[config.mk]
export PLATFORM = asap7
export DESIGN_NAME = data_bus_arbiter
export DESIGN_NICKNAME = d
export VERILOG_FILES = /design/src/rtl/data_bus_arbiter.sv
export SDC_FILE = /design/constraint.sdc
export NUM_CORES = 1
export LEC_CHECK = 0
export ABC_AREA = 1
export BUFFER_PORTS_ARGS = -buffer_cell BUFx2_ASAP7_75t_R
export CAP_MARGIN = 25
export CORE_MARGIN = 1
export CORE_UTILIZATION = 45
export CORNER = BC
export DETAILED_ROUTE_END_ITERATION = 7
export HOLD_SLACK_MARGIN = 15.0
export PLACE_DENSITY_LB_ADDON = 0.25
export RECOVER_POWER = 50
export SYNTH_ARGS = -nofsm -noshare
export SYNTH_HDL_FRONTEND = slang
export SYNTH_SLANG_ARGS = --single-unit
[constraint.sdc]
# times in ps, capacitances in fF
create_clock -name Clock -period 220 [get_ports Clock]
set_clock_uncertainty 15 [all_clocks]
set_input_delay 0 -clock Clock [delete_from_list [all_inputs] [get_ports Clock]]
set_output_delay 0 -clock Clock [all_outputs]
set_load 2 [all_outputs]
[src/rtl/data_bus_arbiter.sv]
// data_bus_arbiter: round-robin arbiter and transaction sequencer sharing one data-bus port between two masters.
// Define BUS_TIMEOUT_EN to add a watchdog that aborts transactions stalled on Waitreq.
module data_bus_arbiter #(
  parameter int TIMEOUT_CYCLES = 15
) (
  input  logic        Clock,
  input  logic        Resetn,
  input  logic        M0Req,
  input  logic        M1Req,
  input  logic        M0Write,
  input  logic        M1Write,
  input  logic [15:0] M0Addr,
  input  logic [15:0] M1Addr,
  input  logic [15:0] M0WData,
  input  logic [15:0] M1WData,
  output logic [15:0] M0RData,
  output logic [15:0] M1RData,
  output logic        M0Done,
  output logic        M1Done,
  output logic        Error,
  output logic [1:0]  Grant,
  output logic [15:0] DataAddr,
  output logic [15:0] BusIn,
  output logic        ReadData,
  output logic        WriteData,
  input  logic [15:0] BusOut,
  input  logic        Waitreq
);

  typedef enum logic [1:0] {IDLE, ACCESS, RESP} state_t;

  state_t      state, state_next;
  logic [1:0]  grant, grant_next;
  logic        last_grant;
  logic [15:0] addr_l, wdata_l;
  logic        write_l;
  logic [15:0] rdata0, rdata1;
  logic        load, complete, abort, timeout_hit;

  always_ff @(posedge Clock or negedge Resetn) begin
    if (!Resetn) begin
      state      <= IDLE;
      grant      <= 2'b00;
      last_grant <= 1'b1;
    end else begin
      state <= state_next;
      grant <= grant_next;
      if (complete || abort)
        last_grant <= grant[1];
    end
  end

  always_comb begin
    state_next = state;
    grant_next = grant;
    load       = 1'b0;
    complete   = 1'b0;
    abort      = 1'b0;
    case (state)
      IDLE: begin
        if (M0Req || M1Req) begin
          load       = 1'b1;
          state_next = ACCESS;
          // On a tie the master served last yields.
          if (M0Req && M1Req)
            grant_next = last_grant ? 2'b01 : 2'b10;
          else
            grant_next = M0Req ? 2'b01 : 2'b10;
        end
      end
      ACCESS: begin
        if (!Waitreq) begin
          complete   = 1'b1;
          state_next = RESP;
        end else if (timeout_hit) begin
          abort      = 1'b1;
          state_next = RESP;
        end
      end
      RESP: begin
        state_next = IDLE;
        grant_next = 2'b00;
      end
      default: begin
        state_next = IDLE;
        grant_next = 2'b00;
      end
    endcase
  end

  // Request fields are captured once at grant so the bus sees a stable transaction.
  always_ff @(posedge Clock or negedge Resetn) begin
    if (!Resetn) begin
      addr_l  <= 16'h0000;
      wdata_l <= 16'h0000;
      write_l <= 1'b0;
    end else if (load) begin
      addr_l  <= grant_next[1] ? M1Addr  : M0Addr;
      wdata_l <= grant_next[1] ? M1WData : M0WData;
      write_l <= grant_next[1] ? M1Write : M0Write;
    end
  end

  always_ff @(posedge Clock or negedge Resetn) begin
    if (!Resetn) begin
      rdata0 <= 16'h0000;
      rdata1 <= 16'h0000;
    end else if (!write_l && (complete || abort)) begin
      if (grant[0])
        rdata0 <= complete ? BusOut : 16'hDEAD;
      if (grant[1])
        rdata1 <= complete ? BusOut : 16'hDEAD;
    end
  end

`ifdef BUS_TIMEOUT_EN
  logic [3:0] wait_cnt;
  logic       err_l;

  always_ff @(posedge Clock or negedge Resetn) begin
    if (!Resetn) begin
      wait_cnt <= 4'd0;
      err_l    <= 1'b0;
    end else begin
      if (load)
        wait_cnt <= 4'd0;
      else if (state == ACCESS && Waitreq && wait_cnt != 4'hF)
        wait_cnt <= wait_cnt + 4'd1;
      if (load)
        err_l <= 1'b0;
      else if (abort)
        err_l <= 1'b1;
    end
  end

  assign timeout_hit = (wait_cnt == 4'(TIMEOUT_CYCLES));
  assign Error       = (state == RESP) && err_l;
`else
  localparam logic [3:0] unused_timeout = 4'(TIMEOUT_CYCLES);
  assign timeout_hit = 1'b0;
  assign Error       = 1'b0;
`endif

  assign ReadData  = (state == ACCESS) && !write_l;
  assign WriteData = (state == ACCESS) && write_l;
  assign DataAddr  = addr_l;
  assign BusIn     = wdata_l;
  assign Grant     = grant;
  assign M0Done    = (state == RESP) && grant[0];
  assign M1Done    = (state == RESP) && grant[1];
  assign M0RData   = rdata0;
  assign M1RData   = rdata1;

endmodule
Word-level counts from Yosys, hierarchy flattened
Cells that the tools add are included.
{"block": "classes", "n_eq_ne": 4, "n_mux": 16, "n_bitwise": 1, "reduce_logical": 13}
{"op": "16-bit two-way mux", "count": 3}
{"op": "2-bit two-way mux", "count": 6}
{"op": "2-bit one-hot mux with 2 select lines", "count": 2}
{"op": "2-bit AND reduction", "count": 4}
{"op": "1-bit logical AND", "count": 6}
{"op": "1-bit two-way mux", "count": 5}
{"op": "2-bit inequality test (second input constant)", "count": 2}
{"op": "2-bit by 1-bit equality test with 1-bit output (second input constant)", "count": 1}
{"op": "2-bit equality test (second input constant)", "count": 1}
{"op": "2-bit zero test", "count": 1}
{"op": "1-bit zero test", "count": 1}
{"op": "1-bit logical OR", "count": 1}
{"op": "1-bit NOT", "count": 1}
{"block": "word_totals", "regBits": 70, "inputBits": 87, "out_inout_bits": 71, "elab_cells": 43}

Logic depth before layout (Yosys ltp)
Gate-level depths: netlist (run 1).
{"block": "logic_depth", "word_depth": 5, "ltp_mapped": 8, "mapped_depth_nobuf": 6}

Worst setup path before layout (run 1)
OpenSTA, ideal clock, no wires.
{"block": "synth_timing", "path_type": "register to register", "startpoint": "reg state[1]", "endpoint": "reg rdata0[13] (netlist: M0RData[13])", "setup_ps": 14.7, "arrival_ps": 164.9, "required_time_ps": 190.3, "slack_ps": 25.5, "path_stages_with_launch": 8, "n_path_buf": 1, "synth_period_minus_slack_ps": 194.5, "path_cell_list": "DFFASRHQNx1 -> INVx2 -> NOR2x1 -> NAND2x1 -> NOR2x1 -> BUFx2 -> NAND2x1 -> OA21x2"}
{"block": "synth_via", "elab_chain_cells": 4, "elab_cells_between_ends": 5, "classes_between": "eq/ne (1); mux (2); reduce/logical (2)"}
{"element": "from (decl)", "line_no": "32", "source": "state_t state, state_next;"}
{"element": "from (signal assigned)", "line_no": "46", "source": "state <= state_next;"}
{"element": "2-bit by 1-bit equality test with 1-bit output *", "line_no": "59", "source": "case (state)"}
{"element": "1-bit two-way mux *", "line_no": "59"}
{"element": "1-bit logical AND", "line_no": "108", "source": "end else if (!write_l && (complete || abort)) begin"}
{"element": "2-bit AND reduction (no line)"}
{"element": "to (signal assigned)", "line_no": "110", "source": "rdata0 <= complete ? BusOut : 16'hDEAD;"}
{"element": "to (decl)", "line_no": "37", "source": "logic [15:0] rdata0, rdata1;"}
Mark *: on every way between the ends. The rest lies on a longest branch, timed or not.
A chain may end at the register's enable or synchronous reset.

Worst setup path in the final report (run 1)
{"block": "layout_timing", "startpoint": "reg state[0]", "endpoint": "reg addr_l[10] (netlist: DataAddr[10])"}
{"block": "layout_via", "elab_chain_cells": 3, "elab_cells_between_ends": 5, "classes_between": "eq/ne (1); mux (3); reduce/logical (1)"}
{"element": "2-bit by 1-bit equality test with 1-bit output or 2-bit zero test (tied branches)", "line_no": "59"}
{"element": "2-bit one-hot mux with 2 select lines", "line_no": "59"}
{"element": "16-bit two-way mux", "line_no": "98", "source": "addr_l <= grant_next[1] ? M1Addr : M0Addr;"}
{"element": "to (signal assigned)", "line_no": "98"}
{"element": "to (decl)", "line_no": "35", "source": "logic [15:0] addr_l, wdata_l;"}
Parallel ways exist; a longest one is shown, timed or not.

==> results of run 1 <==
[flip-flops by register name, indices dropped and copies added, names as in the netlist]
signal / cells
BusIn: 16
state: 2
last_grant: 1
M0RData: 16
M1RData: 16
DataAddr: 16
write_l: 1
Grant: 2
[cell type report]
cell class	instances	area share
repair buffers	492	0.3738
tie cells	71	0.03209
flip-flops and latches	70	0.2742
clock buffers	16	0.02456
well taps	80	0.02410
inverters	93	0.04293
multi-input cells	219	0.2284
[synthesized netlist by cell type]
cell          n  share of area
AND2x2        1         0.0016
AND3x1        4         0.0064
AO21x1       14          0.022
AO32x1        1         0.0021
AOI21x1       1         0.0021
BUFx2         9          0.012
BUFx3         8          0.013
BUFx4f        4         0.0085
BUFx6f        1         0.0027
DFFASRHQNx1  70           0.48
INVx1        89          0.071
INVx2         3         0.0032
INVx4         1         0.0016
NAND2x1      57          0.091
NAND3x2       1         0.0053
NOR2x1       48          0.077
NOR3x1        1         0.0029
OA21x2        5         0.0093
OAI21x1      85           0.18
OAI22x1       1         0.0027
TIEHIx1       1        0.00080
TIELOx1       1        0.00080
[stage by stage]
stage	cell area (um2)	utilization
6_report	96.78	0.8175
5_1_grt	96.78	0.8175
4_1_cts	84.04	0.7099
3_5_place_dp	71.09	0.6005
3_3_place_gp	71.09	0.6005
2_1_floorplan	57.87	-
[power by group]
group	internal [mW]	switching [mW]
clock network	0.280	0.166
registers	0.841	0.117
logic	0.750	1.08
total	1.87	1.36
[cells in the final DEF (no fill, tap or decap), drive strengths merged]
master,synthesis,layout
AND2,1,1
NAND3,1,1
NOR2,48,48
OA21,5,5
NAND2,57,57
AO21,14,14
DFFASRHQN,70,70
OAI22,1,1
AND3,4,4
BUF,22,508
AO32,1,1
INV,93,93
NOR3,1,1
OAI21,85,85
AOI21,1,1
TIEHI,1,70
TIELO,1,1
[worst min-delay path, stage by stage]
cell	delay [ps]
BUFx2	10
BUFx2	12
BUFx2	13
NOR2x1	8
OAI21x1	6
[routing by layer]
metal  up-vias  routed length [um]
M4          96                 224
M6           0                   0
M1        2248                   -
M2        3082                 525
M3         523                 926
M7           -                   0
M5           0                  81
[how the worst min path moves through the flow]
stage	from	to	slack, ps	cells past startpoint
detailed placement	Waitreq	last_grant$_DFFE_PN1P_	-4	2
global placement	Waitreq	last_grant$_DFFE_PN1P_	-4	2
finish	M0Addr[14]	DataAddr[14]$_DFFE_PN0P_	-24	5
floorplan	Resetn	last_grant$_DFFE_PN1P_	-41	0
CTS	BusOut[1]	M1RData[1]$_DFFE_PN0P_	-49	3
global route	M0Addr[14]	DataAddr[14]$_DFFE_PN0P_	-25	5
[what timing repair did]
action,in CTS,in global routing
gates resized for setup,0,0
hold buffers,145,176
hold endpoints to repair,140,54
[cell families after synthesis]
logic type	synth area share
simple gates	0.1837
flops	0.4838
buf+inv	0.1116
compound gates	0.2193
other cells	0.001595
==> results.py, run 1 <==
metrics = {
    "run_status": {
        "status": "complete, but fails checks",
        "violations": "negative hold slack",
    },
    "setup_path": {
        "worst-path-max-fanout": 13,
        "critPathMaxStageDelay_ps": 63,
        "r2r_start": "state[0]$_DFFE_PN0P_",
        "cp_data_arrival_time_ps": 230,
        "endpoint": "DataAddr[10]$_DFFE_PN0P_",
        "r2r-end": "DataAddr[10]$_DFFE_PN0P_",
        "startpoint": "state[0]$_DFFE_PN0P_",
        "crit_cells": 7,
        "reg2reg_slack_ps": 7,
        "worstSetupPathType": "reg2reg",
        "end_kind": "flip-flop",
        "crit_required_ps": 237,
        "crit_family": "flip-flops",
        "cp-start-kind": "flip-flop",
        "reg2reg_depth": 7,
        "cp_cell_sequence": "AND2x2 > OAI21x1 > BUFx2 > OAI21x1 > BUFx3 > NOR2x1 > OAI21x1",
        "cp_common_cell": "OAI21x1",
        "critPathBufInv": 2,
        "crit_slowest_cell": "DFFASRHQNx1",
    },
    "pwr": {
        "ir_worst_vdd_mv": 18.15,
        "p_per_area_nw_per_um2": 33420,
        "power_leakage_nw": 46.59,
        "power_mw": 3.234,
    },
    "route": {
        "vias": 5949,
        "wl_per_cell_um": 1.688,
        "drt_iter0_drc": 54,
        "finalWirelength_um": 1757,
        "dr.pass1.iters": 3,
        "viasPerCell": 5.715,
        "ant_nets": 0,
        "drc": 0,
    },
    "yosys": {
        "ys_types": 22,
        "synth_cells": 406,
        "syn-cell-area_um2": 54.85,
        "ys_ff_latch": 70,
        "ys_warn_count": 1,
        "synth-seq-area-share": 0.4838,
        "avgSynthCellArea_um2": 0.1351,
    },
    "clocking": {
        "numCtsBuffers": 9,
        "clock_latency_ps": 45,
        "cts_sinks": 70,
        "cts_setup_buffers": 0,
        "path_clk_slew_ps": 16,
        "cts_max_path_buffers": 2,
        "htreeDepth": 3,
        "cts_tree": "done",
        "clockRootBuffer": "BUFx4",
    },
    "sta": {
        "timing.final.setup_violations": 0,
        "setup_tns_ps": 0,
        "setup_slack_ps": 6.835,
        "rsz0062_at_grt": "false",
        "whs_ps": -24.39,
        "min_period_ps": 213.2,
        "worst_pin_slew_ps": 98.54,
        "hold_viol": 33,
        "slew_headroom": 0.6921,
        "max_freq_ghz": 4.691,
        "period_share": 0.9689,
        "drv_slew": 0,
    },
    "floorplanning": {
        "die_w_um": 13.04,
        "pin_count": 158,
        "die_area_um2": 170.0,
        "rows": 40,
        "initial_utilization": 0.4633,
        "core_area_um2": 118.4,
        "die_h_um": 13.04,
    },
    "global_route": {
        "grt_busiest_layer": "M3",
        "grtUsagem2": 0.2068,
        "use_m4": 0.04357,
        "grtUsagem3": 0.2097,
        "gr-total-overflow": 0,
        "grt_pass1_wl_um": 2220,
        "grt_usage": 0.1010,
        "grt_max_degree": 34,
        "grt_pass1_vias": 4915,
    },
    "final_layout": {
        "nNetsFinal": 1043,
        "area_growth_pct": 76.45,
        "drive_gt1_frac": 0.5401,
        "fin_cells": 1041,
        "ff_latch_area_um2": 26.54,
        "multi_input_area_um2": 22.10,
        "nFillCells": 464,
        "antenna_cells": 0,
    },
    "placement": {
        "detailedPlacementHpwl_um": 936.4,
        "io_buffers": 156,
        "dp_slack_ps": 21.11,
        "dp.cells": 704,
        "place.gp.congestion": 0.5379,
    },
    "min_path": {
        "hold_path_class": "in2reg",
    },
    "job": {
        "maxCapViolations": 0,
    },
}
(Power assumes the default switching activity.)
==> run 2, diff against run 1 <==
CORE_MARGIN = 2   (was 1)
REMOVE_ABC_BUFFERS = 1   (was unset)
==> run 2 against run 1 <==
The run still ends with negative hold slack unresolved. Die area increased by 33%. First-iteration DRC count increased by 74%. Global-route usage decreased by 1.9 points. Cell count unchanged. Sequential share of layout area about the same. Combinational power increased by 3%. Final area about the same. Worst setup slack improved by 2.7 ps. Core utilization decreased by 0.062 points. Non-clock buffer count increased by 1. Critical path depth unchanged. Critical endpoint is now M0RData[8]$_DFFE_PN0P_. Highest routed layer unchanged.
==> results.py, run 2 (synthesized netlist as in run 1, its figures left out) <==
metrics = {
    "pwr": {
        "p_int_mw": 1.802,
        "swShare": 0.4339,
        "power_leakage_nw": 46.56,
        "power.share.sequential": 0.300,
        "power_mw": 3.184,
        "power_switching_mw": 1.381,
        "p_per_area_nw_per_um2": 32920,
        "clkPwrFrac": 0.109,
        "combPwrFrac": 0.591,
        "ir_worst_vdd_mv": 19.45,
    },
    "global_route": {
        "grt_usage": 0.08156,
        "gr-total-overflow": 0,
        "grt_pass1_wl_um": 2440,
        "grt_max_degree": 34,
        "grt_pass1_vias": 4904,
    },
    "floorplanning": {
        "core_area_um2": 118.4,
        "die_h_um": 15.04,
        "pin_count": 158,
        "die_w_um": 15.04,
        "initial_utilization": 0.4633,
        "rows": 40,
        "die_area_um2": 226.2,
    },
    "final_layout": {
        "fin_area_um2": 96.71,
        "nNetsFinal": 1044,
        "nFillCells": 463,
        "drive_gt1_frac": 0.5401,
        "area_growth_pct": 76.32,
        "final_common_cell": "BUFx2",
        "antenna_cells": 0,
        "final_cell_mix": "BUFx2 (480), INVx1 (89), OAI21x1 (85)",
    },
    "sta": {
        "min_period_ps": 210.4,
        "period_share": 0.9565,
        "worst_pin_slew_ps": 131.6,
        "hold_viol": 33,
        "slew_headroom": 0.5888,
        "rsz0062_at_grt": "false",
        "drv_slew": 0,
        "whs_ps": -24.30,
        "max_freq_ghz": 4.752,
        "timing.final.setup_violations": 0,
    },
    "route": {
        "vias": 6002,
        "finalWirelength_um": 1968,
        "drc": 0,
        "wl_per_cell_um": 1.890,
        "dr.pass1.iters": 4,
        "route.layer.m2.wl_um": 591,
        "drt_iter0_drc": 94,
        "ant_nets": 0,
        "viasPerCell": 5.766,
        "wl_m4_um": 288,
        "wl_m3_um": 965,
    },
    "clocking": {
        "ctsResizeCount": 0,
        "clock_latency_ps": 45,
        "numCtsBuffers": 9,
        "clockRootBuffer": "BUFx4",
        "cts_max_path_buffers": 2,
        "htreeDepth": 3,
        "path_clk_slew_ps": 17,
        "cts_sinks": 70,
        "cts_tree": "done",
    },
    "placement": {
        "place_area_um2": 71.56,
        "detailedPlacementHpwl_um": 1084,
        "io_buffers": 156,
        "place.gp.congestion": 0.5686,
    },
    "setup_path": {
        "worst-path-max-fanout": 32,
        "critPathMaxStageDelay_ps": 58,
        "crit_required_ps": 238,
        "critPathBufInv": 2,
        "cp_data_arrival_time_ps": 229,
        "r2r_start": "state[1]$_DFFE_PN0P_",
        "crit_slowest_cell": "DFFASRHQNx1",
        "cp_cell_sequence": "INVx2 > NOR2x1 > NAND2x1 > NOR2x1 > BUFx6f > NAND2x1 > OA21x2",
        "crit_family": "flip-flops",
        "reg2reg_depth": 7,
        "worstSetupPathType": "reg2reg",
        "cp-start-kind": "flip-flop",
        "end_kind": "flip-flop",
        "reg2reg_slack_ps": 10,
        "r2r-end": "M0RData[8]$_DFFE_PN0P_",
    },
    "min_path": {
        "holdPathEnd": "DataAddr[15]$_DFFE_PN0P_",
        "hp-start": "M0Addr[15]",
        "hold_depth": 5,
        "hold_path_class": "in2reg",
    },
    "run_status": {
        "violations": "negative hold slack",
        "status": "complete, but fails checks",
    },
    "job": {
        "maxCapViolations": 0,
    },
}
## run 2: cell types whose count changed in the layout (fill, tap and decap cells not counted)
cell	change
BUFx12	-3
BUFx2	+1
BUFx3	-5
BUFx6f	+8
BUFx8	-1
## run 2: timing repair
action,in CTS,in global routing
setup buffers,0,2
hold buffers,145,175
hold endpoints to repair,140,124
setup endpoints to repair,0,16
## run 2: worst max path at each step
stage / endpoint / start / depth (start not counted)
finish: M0RData[8]$_DFFE_PN0P_ / state[1]$_DFFE_PN0P_ / 7
global route: M1RData[13]$_DFFE_PN0P_ / state[0]$_DFFE_PN0P_ / 7
CTS: DataAddr[5]$_DFFE_PN0P_ / state[1]$_DFFE_PN0P_ / 7
detailed placement: DataAddr[5]$_DFFE_PN0P_ / state[1]$_DFFE_PN0P_ / 7
global placement: BusIn[14]$_DFFE_PN0P_ / state[1]$_DFFE_PN0P_ / 7
floorplan: BusIn[0]$_DFFE_PN0P_ / state[0]$_DFFE_PN0P_ / 5
## run 2: final cells by class
class,instances,area [um2],share of cell area
Timing Repair Buffer,493,36.76,0.3801
Sequential cell,70,26.54,0.2744
Multi-Input combinational cell,219,22.10,0.2286
Inverter,93,4.155,0.04297
Tie cell,71,3.106,0.03211
Tap cell,80,2.333,0.02412
Clock buffer,15,1.720,0.01779
## run 2: metal layers
metal	GRT usage	part of all wire	vias up
M7	0	0	-
M2	0.1625	0.30	3123
M4	0.04964	0.15	95
M3	0.1579	0.49	535
M1	-	-	2249
M5	0.03172	0.062	0
M6	0	0	0
## run 2: power by group through the flow
stage | Clock, mW | Combinational [mW] | Sequential (mW)
after floorplan | 0 | 1.22 | 0.954
after global placement | 0 | 1.68 | 0.960
after detailed placement | 0 | 1.69 | 0.963
after CTS | 0.349 | 1.76 | 0.951
after global routing | 0.359 | 1.97 | 0.967
final | 0.348 | 1.88 | 0.956
## run 2: metrics by stage
step	TNS, ps	util	worst slack (ps)	hold WS [ps]	instances
2_1_floorplan	-3722	-	-103.4	-40.79	453
3_3_place_gp	0	0.6044	15.04	-3.589	704
3_5_place_dp	0	0.6044	10.24	-3.319	704
4_1_cts	0	0.7083	5.785	-49.14	864
5_1_grt	0	0.8169	5.162	-26.42	1041
6_report	0	0.8169	9.570	-24.30	1041
## run 2: tightest hold or removal path: cells and delay by family
| kind | cells | cell delay [ps] |
|---|---|---|
| and+or+nand+nor | 1 | 8 |
| AOI/OAI and AO/OA | 1 | 6 |
| buffers and inverters | 3 | 35 |
==> run 3, diff against run 2 <==
ABC_AREA = unset   (was 1)
==> run 3 against run 2 <==
The run still ends with negative hold slack unresolved. Die area down 12%. Sequential power up 0.6%. Cell count down 19%. Combinational power down 27%. Total power down 16%. Core utilization up 2.0 points. Synthesized area down 16%. Final area down 16%. Sequential share of layout area up 5.0 points. Count of clock-buffer cells in the layout down 1. Maximum frequency down 3.7%. Via count down 15%. Largest cell class unchanged.
==> results.py, run 3 <==
metrics = {
    "placement": {
        "place_area_um2": 61.24,
        "detailedPlacementHpwl_um": 941.2,
        "place.gp.congestion": 0.5453,
        "io_buffers": 156,
    },
    "clocking": {
        "cts_sinks": 70,
        "numCtsBuffers": 9,
        "path_clk_slew_ps": 26,
        "clockRootBuffer": "BUFx2",
        "clock_latency_ps": 46,
        "cts_tree": "done",
        "htreeDepth": 3,
        "cts_max_path_buffers": 2,
        "cts_setup_buffers": 0,
    },
    "sta": {
        "hold_viol": 34,
        "min_period_ps": 218.5,
        "worst_pin_slew_ps": 93.05,
        "timing.final.setup_violations": 0,
        "drv_slew": 0,
        "whs_ps": -44.97,
        "max_freq_ghz": 4.577,
        "slew_headroom": 0.7092,
        "period_share": 0.9931,
    },
    "yosys": {
        "synth_top_area_cell": "DFFASRHQNx1",
        "synth_top_cell_area_share": 0.5743,
        "syn-cell-area_um2": 46.20,
        "async_flop_share": 1.000,
        "synth_cells": 282,
        "ys_types": 21,
        "avgSynthCellArea_um2": 0.1638,
        "synth-seq-area-share": 0.5743,
        "synth_common_cells": "DFFASRHQNx1 (70), INVx1 (70), NAND2x1 (37), AO222x2 (33), OA21x2 (33)",
        "ys_ff_latch": 70,
        "ys.flop_type": "DFFASRHQNx1",
        "yosys-top-cells-area": "DFFASRHQNx1 (57%), AO222x2 (12%), OA21x2 (7.3%)",
        "ys_warn_count": 1,
    },
    "final_layout": {
        "antenna_cells": 0,
        "final_cell_mix": "BUFx2 (428), DFFASRHQNx1 (70), TIEHIx1 (70), INVx1 (70), NAND2x1 (37)",
        "fin_area_um2": 81.68,
        "area_growth_pct": 76.78,
        "final_common_cell": "BUFx2",
        "nNetsFinal": 852,
        "drive_gt1_frac": 0.6584,
    },
    "floorplanning": {
        "rows": 36,
        "die_w_um": 14.13,
        "initial_utilization": 0.4733,
        "core_area_um2": 97.63,
        "die_area_um2": 199.7,
        "pin_count": 158,
        "die_h_um": 14.13,
    },
    "global_route": {
        "grt_pass1_vias": 4058,
        "grt_pass1_wl_um": 2027,
        "gr-total-overflow": 0,
        "grt_max_degree": 34,
        "grt_usage": 0.07902,
    },
    "pwr": {
        "swShare": 0.3562,
        "power_mw": 2.672,
        "power_leakage_nw": 39.54,
        "combPwrFrac": 0.518,
        "ir_worst_vdd_mv": 11.82,
        "power_switching_uw": 951.7,
        "power.share.sequential": 0.360,
        "clkPwrFrac": 0.122,
        "p_per_area_nw_per_um2": 32710,
        "p_int_mw": 1.720,
    },
    "route": {
        "ant_nets": 0,
        "dr.pass1.iters": 4,
        "vias": 5117,
        "drc": 0,
        "drt_iter0_drc": 181,
        "viasPerCell": 6.077,
        "finalWirelength_um": 1734,
        "wl_per_cell_um": 2.059,
    },
    "setup_path": {
        "crit_slowest_cell": "DFFASRHQNx1",
        "critPathMaxStageDelay_ps": 64,
        "cp_cell_sequence": "INVx4 > OR5x1 > BUFx6f > NAND2x1 > OA21x2 > BUFx2",
        "worstSetupPathType": "reg2reg",
        "cp-start-kind": "flip-flop",
        "end_kind": "flip-flop",
        "startpoint": "state[1]$_DFFE_PN0P_",
        "cp_data_arrival_time_ps": 238,
        "r2r_start": "state[1]$_DFFE_PN0P_",
        "crit_required_ps": 240,
        "worst-path-max-fanout": 32,
    },
    "job": {
        "maxCapViolations": 0,
    },
    "run_status": {
        "violations": "negative hold slack",
        "status": "complete, but fails checks",
    },
    "min_path": {
        "hp-start": "M1Addr[14]",
        "hold_path_class": "in2reg",
    },
}
## run 3: changes by cell type after synthesis, moves of 19 or more
| cell | previous run | this run |
|---|---|---|
| OA21x2 | 5 | 33 |
| OAI21x1 | 85 | 1 |
| INVx1 | 89 | 70 |
| AO222x2 | 0 | 33 |
| NAND2x1 | 57 | 37 |
| NOR2x1 | 48 | 0 |
## run 3: worst max-delay path, delay by kind of cell (launching register included)
family / cells / cell delay, ps
simple gates: 2 / 49
compound gates: 1 / 17
buf+inv: 3 / 44
flops: 1 / 64
## run 3: final cells by class
cell class                 count  area (um2)
tie                           71       3.106
sequential                    70       26.54
inverter                      71       3.149
fill                         374       15.95
timing repair buffer         422       31.13
multi-input combinational    120       14.07
tap                           72       2.100
clock buffer                  14       1.443
clock inverter                 2      0.1458
## run 3: logic make-up after synthesis
kind of cell	count (synthesis)	share of synthesized area
compound gates	71	0.2092
buf+inv	90	0.1193
simple gates	49	0.09530
other cells	2	0.001893
flops	70	0.5743
## run 3: power by group through the flow
stage | registers (mW) | logic, mW | clock network [mW]
2_1_floorplan | 0.952 | 0.798 | 0
3_3_place_gp | 0.965 | 1.18 | 0
3_5_place_dp | 0.966 | 1.19 | 0
4_1_cts | 0.952 | 1.27 | 0.319
5_1_grt | 0.973 | 1.44 | 0.338
6_report | 0.962 | 1.38 | 0.326
## run 3: routing by layer
metal	routed length (um)	GRT usage	share of wire
M2	513	0.1505	0.30
M3	835	0.1444	0.48
M4	308	0.06930	0.18
M5	76	0.02890	0.044
M6	0	0	0
M7	0	0	0
## run 3: final timing paths
check / to / slack [ps] / depth (start not counted)
max: M0RData[7]$_DFFE_PN0P_ / 2 / 6
min in group asynchronous: last_grant$_DFFE_PN1P_ / 25 / 9
min: DataAddr[14]$_DFFE_PN0P_ / -45 / 2
min reg2reg: M0RData[12]$_DFFE_PN0P_ / 34 / 2
max reg2reg: M0RData[7]$_DFFE_PN0P_ / 2 / 6
max in group asynchronous: M1RData[6]$_DFFE_PN0P_ / 102 / 10
## run 3: metrics by stage
stage	cells	setup slack (ps)	setup TNS [ps]	utilization
detailed placement	567	25.54	0	0.6272
finish	842	1.524	0	0.8366
floorplan	332	-19.26	-584.5	-
global route	842	-2.519	-3.647	0.8366
global placement	567	28.14	0	0.6272
CTS	701	10.36	0	0.7316
## run 3: timing repair
action	in CTS	in global routing
endpoints found under the hold margin	140	70
hold buffers	118	141
gates resized for setup	0	0
